File: config.mk
export PLATFORM = ihp-sg13g2
export DESIGN_NAME = min_sec_timebase_flat
export DESIGN_NICKNAME = d
export VERILOG_FILES = /design/src/rtl/min_sec_timebase_if.sv /design/src/rtl/min_sec_timebase.sv /design/src/flat_wrapper.sv
export SDC_FILE = /design/constraint.sdc
export NUM_CORES = 1
export LEC_CHECK = 0
export BUFFER_PORTS_ARGS = -buffer_cell sg13g2_buf_2
export CAP_MARGIN = 20
export CORE_UTILIZATION = 40
export DETAILED_ROUTE_END_ITERATION = 12
export GPL_TIMING_DRIVEN = 0
export PLACE_DENSITY = 0.74
export RECOVER_POWER = 50
export SLEW_MARGIN = 20
export SYNTH_ARGS = -nofsm -noshare
export SYNTH_HDL_FRONTEND = slang
export SYNTH_SLANG_ARGS = --single-unit
File: constraint.sdc
create_clock -name CP -period 1.2 [get_ports CP]
set_input_delay 0.12 -clock CP [delete_from_list [all_inputs] [get_ports CP]]
set_output_delay 0.12 -clock CP [all_outputs]
set_load 0.05 [all_outputs]
File: src/rtl/min_sec_timebase_if.sv
// Control inputs and display/chime outputs of the mm:ss timebase.
// The master drives the keys and the tick. The slave is the timebase.
interface min_sec_timebase_if;
    logic       SEC_TICK;
    logic       RUN;
    logic       ADJ_MIN;
    logic       ADJ_HR;
    logic [3:0] SecH;
    logic [3:0] SecL;
    logic [3:0] MinH;
    logic [3:0] MinL;
    logic       HrEn;
    logic       BeepLo;
    logic       BeepHi;

    modport master (
        output SEC_TICK, RUN, ADJ_MIN, ADJ_HR,
        input  SecH, SecL, MinH, MinL, HrEn, BeepLo, BeepHi
    );

    modport slave (
        input  SEC_TICK, RUN, ADJ_MIN, ADJ_HR,
        output SecH, SecL, MinH, MinL, HrEn, BeepLo, BeepHi
    );
endinterface

File: src/rtl/min_sec_timebase.sv
// Seconds/minutes BCD timebase (00:00-59:59) with adjust keys, a one-cycle
// hour-enable pulse for the downstream hour stage, and hourly chime strobes.
module min_sec_timebase (
    input  logic               CP,
    input  logic               nCLR,
    min_sec_timebase_if.slave  bus
);

    logic [3:0] sec_h, sec_l, min_h, min_l;
    logic [3:0] sec_h_n, sec_l_n, min_h_n, min_l_n;
    logic       hr_en, beep_lo, beep_hi;
    logic       hr_en_n, beep_lo_n, beep_hi_n;
    logic       tick, sec_bad, min_bad, sec_carry, hr_carry;

    // BCD increment of a 00-59 field given as {tens, units}.
    function automatic logic [7:0] inc60(input logic [3:0] h, input logic [3:0] l);
        if (l == 4'd9)
            return (h == 4'd5) ? 8'h00 : {h + 4'd1, 4'd0};
        else
            return {h, l + 4'd1};
    endfunction

    assign tick    = bus.SEC_TICK & bus.RUN;
    assign sec_bad = (sec_h > 4'd5) | (sec_l > 4'd9);
    assign min_bad = (min_h > 4'd5) | (min_l > 4'd9);

    always_comb begin
        sec_h_n   = sec_h;
        sec_l_n   = sec_l;
        min_h_n   = min_h;
        min_l_n   = min_l;
        sec_carry = 1'b0;
        hr_carry  = 1'b0;

        if (tick && (sec_bad || min_bad)) begin
            // Recovery clears the whole field and takes priority over the adjust key.
            sec_h_n = '0;
            sec_l_n = '0;
            min_h_n = '0;
            min_l_n = '0;
        end else begin
            if (tick) begin
                {sec_h_n, sec_l_n} = inc60(sec_h, sec_l);
                sec_carry = ({sec_h, sec_l} == 8'h59);
            end
            if (bus.ADJ_MIN) begin
                // The adjust step replaces any seconds carry in the same cycle.
                if (min_bad)
                    {min_h_n, min_l_n} = 8'h00;
                else
                    {min_h_n, min_l_n} = inc60(min_h, min_l);
            end else if (sec_carry) begin
                {min_h_n, min_l_n} = inc60(min_h, min_l);
                hr_carry = ({min_h, min_l} == 8'h59);
            end
        end
    end

    assign hr_en_n   = hr_carry | bus.ADJ_HR;
    assign beep_lo_n = ({min_h_n, min_l_n, sec_h_n} == 12'h595) &&
                       (sec_l_n inside {4'd1, 4'd3, 4'd5, 4'd7});
    assign beep_hi_n = ({min_h_n, min_l_n, sec_h_n, sec_l_n} == 16'h5959);

    always_ff @(posedge CP or negedge nCLR) begin
        if (!nCLR) begin
            sec_h   <= '0;
            sec_l   <= '0;
            min_h   <= '0;
            min_l   <= '0;
            hr_en   <= 1'b0;
            beep_lo <= 1'b0;
            beep_hi <= 1'b0;
        end else begin
            sec_h   <= sec_h_n;
            sec_l   <= sec_l_n;
            min_h   <= min_h_n;
            min_l   <= min_l_n;
            hr_en   <= hr_en_n;
            beep_lo <= beep_lo_n;
            beep_hi <= beep_hi_n;
        end
    end

    assign bus.SecH   = sec_h;
    assign bus.SecL   = sec_l;
    assign bus.MinH   = min_h;
    assign bus.MinL   = min_l;
    assign bus.HrEn   = hr_en;
    assign bus.BeepLo = beep_lo;
    assign bus.BeepHi = beep_hi;

endmodule

File: src/flat_wrapper.sv
// flat-port wrapper written by rule: the top's interface ports become plain ports
module min_sec_timebase_flat 
  (CP, nCLR, bus_SEC_TICK, bus_RUN, bus_ADJ_MIN, bus_ADJ_HR, bus_SecH, bus_SecL, bus_MinH, bus_MinL, bus_HrEn, bus_BeepLo, bus_BeepHi);
  min_sec_timebase_if bus_i ();
  input  logic CP;
  input  logic nCLR;
  input wire logic [$bits(bus_i.SEC_TICK)-1:0] bus_SEC_TICK;
  input wire logic [$bits(bus_i.RUN)-1:0] bus_RUN;
  input wire logic [$bits(bus_i.ADJ_MIN)-1:0] bus_ADJ_MIN;
  input wire logic [$bits(bus_i.ADJ_HR)-1:0] bus_ADJ_HR;
  output wire logic [$bits(bus_i.SecH)-1:0] bus_SecH;
  output wire logic [$bits(bus_i.SecL)-1:0] bus_SecL;
  output wire logic [$bits(bus_i.MinH)-1:0] bus_MinH;
  output wire logic [$bits(bus_i.MinL)-1:0] bus_MinL;
  output wire logic [$bits(bus_i.HrEn)-1:0] bus_HrEn;
  output wire logic [$bits(bus_i.BeepLo)-1:0] bus_BeepLo;
  output wire logic [$bits(bus_i.BeepHi)-1:0] bus_BeepHi;
  assign bus_i.SEC_TICK = bus_SEC_TICK;
  assign bus_i.RUN = bus_RUN;
  assign bus_i.ADJ_MIN = bus_ADJ_MIN;
  assign bus_i.ADJ_HR = bus_ADJ_HR;
  assign bus_SecH = bus_i.SecH;
  assign bus_SecL = bus_i.SecL;
  assign bus_MinH = bus_i.MinH;
  assign bus_MinL = bus_i.MinL;
  assign bus_HrEn = bus_i.HrEn;
  assign bus_BeepLo = bus_i.BeepLo;
  assign bus_BeepHi = bus_i.BeepHi;
  min_sec_timebase u_core (.CP(CP), .nCLR(nCLR), .bus(bus_i));
endmodule
Word-level counts from Yosys, hierarchy flattened --
Index checks and enable logic that the tools add are counted.
Storage, ports and cells: latch bits 0, memory bits (read-only) 0, memories 0, register bits 19, RAM bits 0, output and inout bits 19, input bits 6
Cells by class: magnitude comparators 4, shift-type cells 0, add/subtract/negate cells 4, mux-type cells 21, div/mod/pow operators 0, reduce and logical (&&, ||, !) cells 4, equality and inequality tests 12, bitwise operators 4, multipliers 0
Operator list (number):
- $mux W4 | 12
- $mux W8 | 4
- $add A4 B1 Y4 const B | 4
- $eq A16 B15 Y1 const B | 1
- $eq A4 B3 Y1 const B | 4
- $eq A8 B7 Y1 const B | 2
- $eq A12 B11 Y1 const B | 1
- $eq A4 B4 Y1 const B | 2
- $gt A4 B3 Y1 const B | 2
- $gt A4 B4 Y1 const B | 2
- $mux W1 | 5
- $eq A4 B1 Y1 const B | 1
- $eq A4 B2 Y1 const B | 1
- $reduce_bool A4 Y1 | 1
- $or A1 B1 Y1 | 3
- $logic_and A1 B1 Y1 | 2
- $and A1 B1 Y1 | 1
- $logic_or A1 B1 Y1 | 1

Longest topological paths before layout --
Gate-level depths: netlist of the first run.
depth in word-level cells 10, mapped depth 8, gate-level depth less buffers 6

Least setup slack after synthesis of the first run --
Ideal clock, no wire load.
kind reg2reg, start point reg u_core.sec_l[0] (netlist: u_core.bus.SecL[0]), end point reg u_core.min_h[1] (netlist: u_core.bus.MinH[1]), setup slack -0.262 ns, stages on the path, launching flop included 9, arrival 1.341 ns, period minus slack after synthesis 1.462 ns, path through dfrbpq_1 and3_1 buf_8 and4_1 buf_8 a21o_2 and3_2 mux2_1 nor2b_1
On the way: word-level cells in the longest chain between the ends 6, elaborated cells on any way between the ends 10
RTL lines:
- from (decl) | RTL line min_sec_timebase.sv:9 | logic [3:0] sec_h, sec_l, min_h, min_l;
- from (signal assigned) | RTL line min_sec_timebase.sv:75 | sec_l <= sec_l_n;
- $eq A8 B7 Y1 | RTL line min_sec_timebase.sv:44 | sec_carry = ({sec_h, sec_l} == 8'h59);
- $mux W1 | RTL line min_sec_timebase.sv:42 | if (tick) begin
- $mux W1 | RTL line min_sec_timebase.sv:35 | if (tick && (sec_bad || min_bad)) begin
- $mux W4 | RTL line min_sec_timebase.sv:52 | end else if (sec_carry) begin
- $mux W4 | RTL line min_sec_timebase.sv:46 | if (bus.ADJ_MIN) begin
- $mux W4 * | RTL line min_sec_timebase.sv:35
- named net u_core.min_h_n[1] | RTL line min_sec_timebase.sv:10 | logic [3:0] sec_h_n, sec_l_n, min_h_n, min_l_n;
- to (signal assigned) | RTL line min_sec_timebase.sv:76 | min_h <= min_h_n;
- to (decl) | RTL line min_sec_timebase.sv:9
Mark *: on every way through the listed nets, which the timed path passes. The rest lies on a longest branch. The select of a mux whose other input is x is not followed.

Final worst setup path of the first run --
start point reg u_core.min_h[1] (netlist: u_core.bus.MinH[1]), end point reg u_core.beep_hi (netlist: u_core.bus.BeepHi)
On the way: word-level cells in the longest chain between the ends 7, elaborated cells on any way between the ends 18
RTL lines:
- $add A4 B1 Y4 / $eq A4 B3 Y1 (equally long branches) | RTL line min_sec_timebase.sv:18 | return (h == 4'd5) ? 8'h00 : {h + 4'd1, 4'd0};
- $mux W8 | RTL line min_sec_timebase.sv:18
- $mux W8 | RTL line min_sec_timebase.sv:17 | if (l == 4'd9)
- $mux W4, on equally long branches | RTL line min_sec_timebase.sv:52, min_sec_timebase.sv:48
- $mux W4 | RTL line min_sec_timebase.sv:46
- $mux W4 | RTL line min_sec_timebase.sv:35
- $eq A16 B15 Y1 * | RTL line min_sec_timebase.sv:62 | assign beep_hi_n = ({min_h_n, min_l_n, sec_h_n, sec_l_n} == 16'h5959);
- named net u_core.beep_hi_n | RTL line min_sec_timebase.sv:12 | logic hr_en_n, beep_lo_n, beep_hi_n;
- to (signal assigned) | RTL line min_sec_timebase.sv:80 | beep_hi <= beep_hi_n;
- to (decl) | RTL line min_sec_timebase.sv:11 | logic hr_en, beep_lo, beep_hi;
Mark *: on every way through the listed nets, which the timed path passes. The rest lies on a longest branch.

==> flow_summary.yaml, run 1 <==
clock_tree:
  clockBufferDepth: 2
  path_clk_slew_ns: 0.04
  numCtsBuffers: 5
  cts_hold_buf: 0
  cts_root_buf: "buf_4"
  cts_max_level: 2
  clk_latency_ns: 0.19
  cts_tree: "built"
  cts_num_sinks: 19
sta:
  min_period_ns: 1.37
  hold_slack_ns: 0.0925
  worst_pin_slew_ns: 0.362
  maxSlewHeadroom_pct: 85.5
  fanout_violations: 0
  finalHoldViolations: 0
  worst_slack_ns: -0.167
  rsz0062_at_grt: "yes"
  fmax_mhz: 732
  clock_skew_ns: 0.00227
  slew_viol_final: 0
  finalSetupViolCount: 3
  finalCritPeriodShare_pct: 114
placed_design:
  dp_cells: 154
  numPortBuffers: 24
  routabilityCongestion: 0.509
  hpwl_um: 2870
job:
  maxCapViolCount: 0
synth:
  synthDominantCellAreaShare_pct: 46.3
  ys_warn_count: 1
  synth.cell_area_um2: 2010
  synth_seq_cells: 19
  ys.flop_type: "dfrbpq_1"
  ys_types: 28
  yosys.area.top_type: "dfrbpq_1"
  synthesis.nets: 132
  syn_inst: 126
  avgSynthCellArea_um2: 16.0
  synth_area_leaders: "dfrbpq_1, a21oi_1, o21ai_1"
  synth_seq_area_share_pct: 46.3
worst_setup_path:
  worst_setup_path_start_kind: "flop"
  cp-end-kind: "flop"
  path_max_fanout: 5
  cp_num_buf_inv: 2
  crit_family: "simple AND/OR/NAND/NOR gates"
  crit_slowest_cell: "nand4_1"
  slowest_delay_ns: 0.22
  worstPathRequired_ns: 1.25
  cp.arrival_ns: 1.42
  path_cells: "buf_8, a21oi_2, nand4_1, o21ai_1, and4_1, nand4_1, buf_2, nor4_2"
  crit_top_cell: "nand4_1"
  critPathKind: "flop to flop"
status:
  failed_checks: "negative setup slack"
  status: "complete, but fails checks"
global_routing:
  grt_overflow_total: 0
  grt_usage_pct: 5.34
  grt_max_degree: 9
  grt_pass1_wl_um: 6470
  grt_pass1_vias: 1046
  antenna_found_initial: 0
cells_and_area:
  syn_to_final_growth_pct: 25.2
  fin_cells: 179
  utilization_pct: 52.5
  antenna_cells: 0
  drive_gt1_share_pct: 26.8
  nets: 186
worst_hold_path:
  holdCritPathClass: "primary input to flop"
power:
  p_leak_nw: 153
  cellPowerDensity_nw_per_um2: 980
  power.total_mw: 2.47
  ir_drop_mv: 5.89
route:
  avgViaCountPerCell: 5.95
  route.detailed.drc: 0
  drt_iter0_markers: 63
  drtPass1Iterations: 4
  antenna_left: 0
  wire_per_inst_um: 22.7
  drt-total-wl_um: 4060
  vias: 1065
die:
  die_h_um: 106
  die_w_um: 106
  start_util_pct: 41.9
  num_rows: 18
  num_io_pins: 25
  core_area_um2: 4800
  num_tap_cells: 0
  dieArea_um2: 11200
## registers in the layout, summed over array words and instances (netlist names)
name	count
u_core.bus.BeepHi	1
u_core.bus.SecL	4
u_core.bus.MinH	4
u_core.bus.SecH	4
u_core.bus.MinL	4
u_core.bus.BeepLo	1
u_core.bus.HrEn	1
## area by class of cell
cell class	instances	area (um^2)
buffer	3	54.4
clock buffer	5	72.6
clock inverter	1	5.44
fill	289	2280
inverter	9	49.0
multi-input combinational	95	994
sequential	19	949
timing repair buffer	47	394
## power by group
group | internal [mW] | switching [mW]
Clock | 0.155 | 0.142
Combinational | 0.338 | 0.622
Sequential | 1.10 | 0.106
## cell usage in the layout, fill, tap and decap left out
| cell type | n |
|---|---|
| buf_1 | 27 |
| buf_2 | 20 |
| nand2_1 | 10 |
| o21ai_1 | 10 |
| a21oi_1 | 10 |
| inv_1 | 10 |
| dfrbpq_2 | 10 |
| dfrbpq_1 | 9 |
| nor2_1 | 7 |
| nand3_1 | 7 |
| nand4_1 | 6 |
| and2_1 | 5 |
| nand2b_1 | 5 |
| buf_4 | 5 |
| a21oi_2 | 3 |
| nor2b_1 | 3 |
| buf_8 | 3 |
| nand3b_1 | 3 |
| and4_1 | 3 |
| a21o_1 | 3 |
| xor2_1 | 2 |
| a22oi_1 | 2 |
| mux2_1 | 2 |
| or2_1 | 2 |
| and3_2 | 2 |
| xnor2_1 | 2 |
| nor4_1 | 2 |
| nor4_2 | 2 |
| and3_1 | 1 |
| a21o_2 | 1 |
| nor3_2 | 1 |
| nor2_2 | 1 |
## cells in the mapped netlist (3+ instances only)
cell	number
a21o_1	3
a21oi_1	11
and2_1	5
and4_1	3
dfrbpq_1	19
inv_1	9
nand2_1	10
nand2b_1	5
nand3_1	7
nand3b_1	3
nand4_1	6
nor2_1	8
nor2b_1	3
o21ai_1	10
## routing by layer
layer / up-vias / track usage, % / wire length, um
Metal5: - / 0 / 0
Metal4: 0 / 0.132 / 61
Metal3: 12 / 8.08 / 1800
Metal2: 484 / 13.9 / 2190
Metal1: 569 / - / -
## stage by stage
| stage | instance area [um^2] | setup TNS [ns] | setup WS (ns) |
|---|---|---|---|
| 6_report | 2520 | -0.370 | -0.167 |
| 3_3_place_gp | 2240 | -0.450 | -0.147 |
| 3_5_place_dp | 2270 | -0.664 | -0.235 |
| 4_1_cts | 2470 | -0.220 | -0.103 |
| 2_1_floorplan | 2020 | -0.554 | -0.155 |
| 5_1_grt | 2520 | -0.822 | -0.292 |
## worst reg2reg max path: cells and delay by family, from the launching register on
kind	cells	stage delay, ns
AO/OA/AOI/OAI	2	0.25
buffers and inverters	2	0.19
flip-flops	1	0.19
AND/OR/NAND/NOR	4	0.61
## cell families (layout without fill, tap and decap cells)
family	Yosys count	count (layout)	share of synthesized area, %
AOI/OAI and AO/OA	29	29	14.6
xor gates and xnor gates	4	4	2.89
buffers and inverters	12	65	5.14
DFF	19	19	46.3
muxes	2	2	1.80
and+or+nand+nor	60	60	29.3
## path summary, 6_finish.rpt
| check | slack [ns] | cells after the start | from | end |
|---|---|---|---|---|
| setup / recovery | -0.17 | 8 | u_core.bus.MinH[1]$_DFF_PN0_ | u_core.bus.BeepHi$_DFF_PN0_ |
| hold / removal | 0.09 | 2 | bus_ADJ_HR | u_core.bus.HrEn$_DFF_PN0_ |
| setup reg to reg | -0.17 | 8 | u_core.bus.MinH[1]$_DFF_PN0_ | u_core.bus.BeepHi$_DFF_PN0_ |
| hold reg to reg | 0.31 | 1 | u_core.bus.SecH[3]$_DFF_PN0_ | u_core.bus.SecH[3]$_DFF_PN0_ |
| max in group asynchronous | 0.65 | 3 | nCLR | u_core.bus.MinH[3]$_DFF_PN0_ |
| min in group asynchronous | 0.25 | 2 | nCLR | u_core.bus.MinL[1]$_DFF_PN0_ |
## timing repair
item / in CTS / in global routing
endpoints found under the hold margin: 0 / 0
endpoints found under the setup margin: 7 / 7
pin swaps: 14 / 5
setup buffers: 13 / 6
gates cloned: 0 / 0
resized for setup: 8 / 2
No activity file was read; power rests on OpenSTA's default activity.
==> inputs of run 2 (changes only) <==
Settings changed: PLACE_DENSITY 0.74 to 0.72.
Clock period 1.2 ns to 1.74 ns, I/O delays scaled along.
==> flow_summary.yaml, run 2 (same netlist as run 1, synthesis figures left out) <==
clock_tree:
  path_clk_slew_ns: 0.04
  cts_num_sinks: 19
  cts_tree: "built"
  cts_setup_buffers: 0
  clockBufferDepth: 2
  cts-resized-gates: 0
  cts_root_buf: "buf_4"
  numCtsBuffers: 5
  clk_latency_ns: 0.19
  cts_hold_buf: 0
  cts_max_level: 2
cells_and_area:
  final_cell_mix: "dfrbpq_1, buf_2, buf_1"
  final_common_cell: "dfrbpq_1"
  finalInstanceArea_um2: 2320
  nets: 167
  drive_gt1_share_pct: 18.1
  syn_to_final_growth_pct: 15.4
  utilization_pct: 48.4
  antenna_cells: 0
global_routing:
  grt_max_degree: 9
  antenna_found_initial: 0
  grt_overflow_total: 0
  grt_pass1_vias: 1008
  grt_pass1_wl_um: 6210
  grt_usage_pct: 5.15
worst_setup_path:
  r2r_end: "u_core.bus.BeepHi$_DFF_PN0_"
  worstPathRequired_ns: 1.79
  r2r.worst_path.cells: 7
  path_cells: "buf_1, a21oi_1, nand4_1, o21ai_1, and4_1, nand4_1, nor4_2"
  crit_top_cell: "nand4_1"
  rrSetupSlack_ns: 0.24
  crit_slowest_cell: "nand4_1"
  worst_setup_path_start_kind: "flop"
  slowest_delay_ns: 0.22
  cp-end-kind: "flop"
  path_max_fanout: 8
  critPathKind: "flop to flop"
  r2r_start: "u_core.bus.MinH[1]$_DFF_PN0_"
  cp.arrival_ns: 1.54
worst_hold_path:
  hold_path_startpoint: "bus_ADJ_HR"
  holdCritPathClass: "primary input to flop"
  min_delay_path_depth: 2
  holdPathEnd: "u_core.bus.HrEn$_DFF_PN0_"
power:
  cellPowerDensity_nw_per_um2: 696
  p_leak_nw: 163
  ir_drop_mv: 5.44
route:
  metal2_length_um: 1960
  drt-total-wl_um: 3730
  wire_per_inst_um: 23.3
  antenna_left: 0
  route.detailed.drc: 0
  drt_iter0_markers: 64
  drtPass1Iterations: 4
  vias: 968
  dr_wl_metal3_um: 1730
  avgViaCountPerCell: 6.05
  routed-wl-metal4_um: 37
sta:
  finalCritPeriodShare_pct: 86.0
  fmax_mhz: 669
  rsz0062_at_grt: "no"
  slew_viol_final: 0
  clock_skew_ns: 0.00376
  worst_pin_slew_ns: 0.329
  fanout_violations: 0
  finalHoldViolations: 0
  finalSetupViolCount: 0
  fin_setup_tns_ns: 0
  worst_slack_ns: 0.244
  maxSlewHeadroom_pct: 86.9
  hold_slack_ns: 0.148
  min_period_ns: 1.50
die:
  dieArea_um2: 11200
  start_util_pct: 41.9
  num_rows: 18
  die_h_um: 106
  core_area_um2: 4800
  num_tap_cells: 0
  num_io_pins: 25
  die_w_um: 106
job:
  maxCapViolCount: 0
placed_design:
  post_dp_cell_area_um2: 2260
  hpwl_um: 2930
  post-place-ws_ns: 0.271
  routabilityCongestion: 0.489
  numPortBuffers: 24
status:
  status: "finished clean"
[run 2: power by group]
group	switching, mW	total [mW]	internal [mW]
combinational	0.371	0.556	0.185
clock	0.100	0.208	0.107
sequential	0.107	0.854	0.747
total	0.578	1.62	1.04
[run 2: cell type report]
type	instances	area (um^2)
Buffer	3	54.4
Clock inverter	1	5.44
Inverter	9	49.0
Fill cell	296	2480
Sequential cell	19	931
Clock buffer	5	72.6
Multi-Input combinational cell	95	978
Timing Repair Buffer	28	232
[run 2: worst max-delay path by stage]
stage / to / cells after the start / slack (ns) / from
2_1_floorplan: u_core.bus.MinH[1]$_DFF_PN0_ / 8 / 0.28 / u_core.bus.SecL[0]$_DFF_PN0_
3_3_place_gp: u_core.bus.BeepHi$_DFF_PN0_ / 6 / 0.34 / u_core.bus.SecL[2]$_DFF_PN0_
3_5_place_dp: u_core.bus.BeepHi$_DFF_PN0_ / 7 / 0.27 / u_core.bus.MinH[1]$_DFF_PN0_
4_1_cts: u_core.bus.BeepHi$_DFF_PN0_ / 7 / 0.25 / u_core.bus.MinH[1]$_DFF_PN0_
5_1_grt: u_core.bus.BeepHi$_DFF_PN0_ / 7 / 0.08 / u_core.bus.MinH[1]$_DFF_PN0_
6_report: u_core.bus.BeepHi$_DFF_PN0_ / 7 / 0.24 / u_core.bus.MinH[1]$_DFF_PN0_
[run 2: per-stage QoR]
stage | instances | total power [mW]
floorplan | 126 | 1.25
global placement | 150 | 1.40
detailed placement | 154 | 1.42
CTS | 160 | 1.63
global route | 160 | 1.70
finish | 160 | 1.62
[run 2: critical path: cells and delay by family (launching register included)]
| kind | cells | cell delay (ns) |
|---|---|---|
| AND/OR/NAND/NOR | 4 | 0.76 |
| AO/OA/AOI/OAI | 2 | 0.27 |
| flip-flops | 1 | 0.18 |
| buffers and inverters | 1 | 0.13 |
[run 2: metal layers]
layer / vias up / track usage, % / part of all wire (%)
Metal1: 528 / - / -
Metal3: 8 / 8.54 / 46
Metal4: 0 / 0 / 0.99
Metal2: 432 / 12.5 / 53
Metal5: - / 0 / 0
==> inputs of run 3 (changes only) <==
Settings changed: ABC_AREA set to 1, BUFFER_PORTS_ARGS -buffer_cell sg13g2_buf_2 to -buffer_cell sg13g2_buf_4.
==> flow_summary.yaml, run 3 <==
route:
  antenna_left: 0
  drt_iter0_markers: 49
  drt-total-wl_um: 3740
  route.detailed.drc: 0
  wire_per_inst_um: 22.1
  vias: 994
  avgViaCountPerCell: 5.88
  drtPass1Iterations: 4
placed_design:
  hpwl_um: 3090
  numPortBuffers: 24
  routabilityCongestion: 0.451
  post_dp_cell_area_um2: 2270
status:
  status: "finished clean"
worst_setup_path:
  setup.worst_path.start: "u_core.bus.SecL[0]$_DFF_PN0_"
  slowest_delay_ns: 0.27
  path_max_fanout: 8
  r2r_end: "u_core.bus.BeepLo$_DFF_PN0_"
  rrSetupSlack_ns: 0.18
  r2r.worst_path.cells: 11
  crit_slowest_cell: "nand4_1"
  path_cells: "inv_1, nor3_2, nand4_1, nand2_2, buf_2, nand2_1, nand2_1, nand2_1, nor3_2, nand3_1, nor3_1"
  crit_top_cell: "nand2_1"
  worst_setup_path_start_kind: "flop"
  cp-end-kind: "flop"
  endpoint: "u_core.bus.BeepLo$_DFF_PN0_"
  worstPathRequired_ns: 1.79
  r2r_start: "u_core.bus.SecL[0]$_DFF_PN0_"
  cp.arrival_ns: 1.61
  critPathKind: "flop to flop"
power:
  p_sw_uw: 582
  clkPwrFrac_pct: 9.2
  power_frac_seq_pct: 52.5
  p_leak_nw: 139
  ir_drop_mv: 8.22
  sw_frac_of_total_pct: 36.4
  internal_power_mw: 1.02
  cellPowerDensity_nw_per_um2: 704
  combPwrFrac_pct: 38.4
synth:
  synthMuxAreaShare_pct: 0
  synthDominantCellAreaShare_pct: 49.1
  synth_seq_cells: 19
  synth.most_common_cell: "nand2_1"
  ys.flop_type: "dfrbpq_1"
  synth_compound_area_share_pct: 5.75
  ys_warn_count: 1
  synth.cell_area_um2: 1890
  avgSynthCellArea_um2: 14.1
  synth_comb_area_leader: "simple AND/OR/NAND/NOR gates"
  synth_commonest_cells: "nand2_1, inv_1, dfrbpq_1"
  yosys.area.top_type: "dfrbpq_1"
  synthXorXnorAreaFrac_pct: 2.30
  synth_area_leaders: "dfrbpq_1, nand2_1, nor2_1"
  synth_seq_area_share_pct: 49.1
  ys_types: 20
  synth-simple-area-share_pct: 36.1
  syn_inst: 134
  synthesis.nets: 140
clock_tree:
  cts_num_sinks: 19
  path_clk_slew_ns: 0.06
  cts_root_buf: "buf_2"
  clk_latency_ns: 0.19
  numCtsBuffers: 5
  cts_hold_buf: 0
  cts_tree: "built"
  cts_max_level: 2
  clockBufferDepth: 2
sta:
  clock_skew_ns: 0.00813
  finalHoldViolations: 0
  fin_setup_tns_ns: 0
  finalCritPeriodShare_pct: 89.5
  fmax_mhz: 642
  maxSlewHeadroom_pct: 87.2
  slew_viol_final: 0
  fanout_violations: 0
  worst_pin_slew_ns: 0.322
  rsz0062_at_grt: "no"
  min_period_ns: 1.56
  finalSetupViolCount: 0
die:
  die_h_um: 104
  core_area_um2: 4380
  start_util_pct: 43.2
  num_tap_cells: 0
  dieArea_um2: 10800
  num_rows: 17
  die_w_um: 104
  num_io_pins: 25
cells_and_area:
  drive_gt1_share_pct: 18.9
  final_cell_mix: "inv_1, nand2_1, dfrbpq_1"
  nets: 176
  antenna_cells: 0
  finalInstanceArea_um2: 2270
  syn_to_final_growth_pct: 20.0
worst_hold_path:
  holdCritPathClass: "primary input to flop"
global_routing:
  antenna_found_initial: 0
  grt_overflow_total: 0
  grt_max_degree: 9
  grt_pass1_vias: 981
  grt_usage_pct: 5.18
  grt_pass1_wl_um: 5900
job:
  maxCapViolCount: 0
-- run 3: cell types whose count changed in the layout (fill, tap and decap cells not counted), sizes merged, moves of 5 or more --
| cell | previous run | this run |
|---|---|---|
| o21ai | 10 | 3 |
| nor2 | 8 | 19 |
| nor3 | 1 | 12 |
| nand2 | 10 | 28 |
| and2 | 5 | 0 |
| inv | 10 | 24 |
| a21oi | 13 | 7 |
-- run 3: area by class of cell --
cell class / instances / area [um^2]
fill: 275 / 2110
sequential: 19 / 931
multi-input combinational: 92 / 836
timing repair buffer: 29 / 328
inverter: 23 / 127
clock buffer: 5 / 45.4
clock inverter: 1 / 5.44
-- run 3: metal layers --
layer | routed length [um] | global-route usage [%] | vias up | share of wire (%)
Metal1 | - | - | 512 | -
Metal2 | 2240 | 15.4 | 451 | 60
Metal3 | 1400 | 6.49 | 29 | 37
Metal4 | 97 | 0 | 2 | 2.6
Metal5 | 5 | 0 | - | 0.13
-- run 3: metrics by stage --
step                utilization [%]  total power, mW  worst slack (ns)  hold WS, ns  instances
floorplan                         -             1.25             0.358        0.271        134
global placement               51.2             1.46             0.275        0.311        158
detailed placement             51.9             1.48             0.125        0.318        162
CTS                            53.0             1.63             0.122        0.138        168
global route                   51.9             1.68            0.0175        0.113        169
finish                         51.9             1.60             0.182        0.143        169
-- run 3: power groups by stage --
stage                     combinational, mW  clock, mW  sequential [mW]
after global routing                  0.657      0.168            0.853
after detailed placement              0.631          0            0.851
final                                 0.614      0.147            0.840
after global placement                0.613          0            0.847
after CTS                             0.634      0.150            0.841
after floorplan                       0.229          0             1.02
-- run 3: cells by family after synthesis --
kind of cell | count (synthesis)
AOI/OAI and AO/OA | 11
xor gates and xnor gates | 3
buffers and inverters | 23
DFF | 19
and+or+nand+nor | 78
-- run 3: how the worst min path moves through the flow --
| stage | end | slack [ns] | start | cells after the start |
|---|---|---|---|---|
| 2_1_floorplan | u_core.bus.BeepHi$_DFF_PN0_ | 0.27 | nCLR | 0 |
| 3_3_place_gp | u_core.bus.SecH[3]$_DFF_PN0_ | 0.31 | u_core.bus.SecH[3]$_DFF_PN0_ | 2 |
| 3_5_place_dp | u_core.bus.SecH[3]$_DFF_PN0_ | 0.32 | u_core.bus.SecH[3]$_DFF_PN0_ | 2 |
| 4_1_cts | u_core.bus.HrEn$_DFF_PN0_ | 0.14 | bus_ADJ_HR | 2 |
| 5_1_grt | u_core.bus.HrEn$_DFF_PN0_ | 0.11 | bus_ADJ_HR | 2 |
| 6_report | u_core.bus.HrEn$_DFF_PN0_ | 0.14 | bus_ADJ_HR | 2 |
-- run 3: worst max-delay path: cells and delay by family (launching register included) --
family / cells / cell delay [ns]
simple gates: 9 / 0.98
flops: 1 / 0.24
buf+inv: 2 / 0.19
-- run 3: what timing repair did --
action,in CTS,in global routing
endpoints found under the setup margin,0,2
setup buffers,0,1
resized for setup,0,1
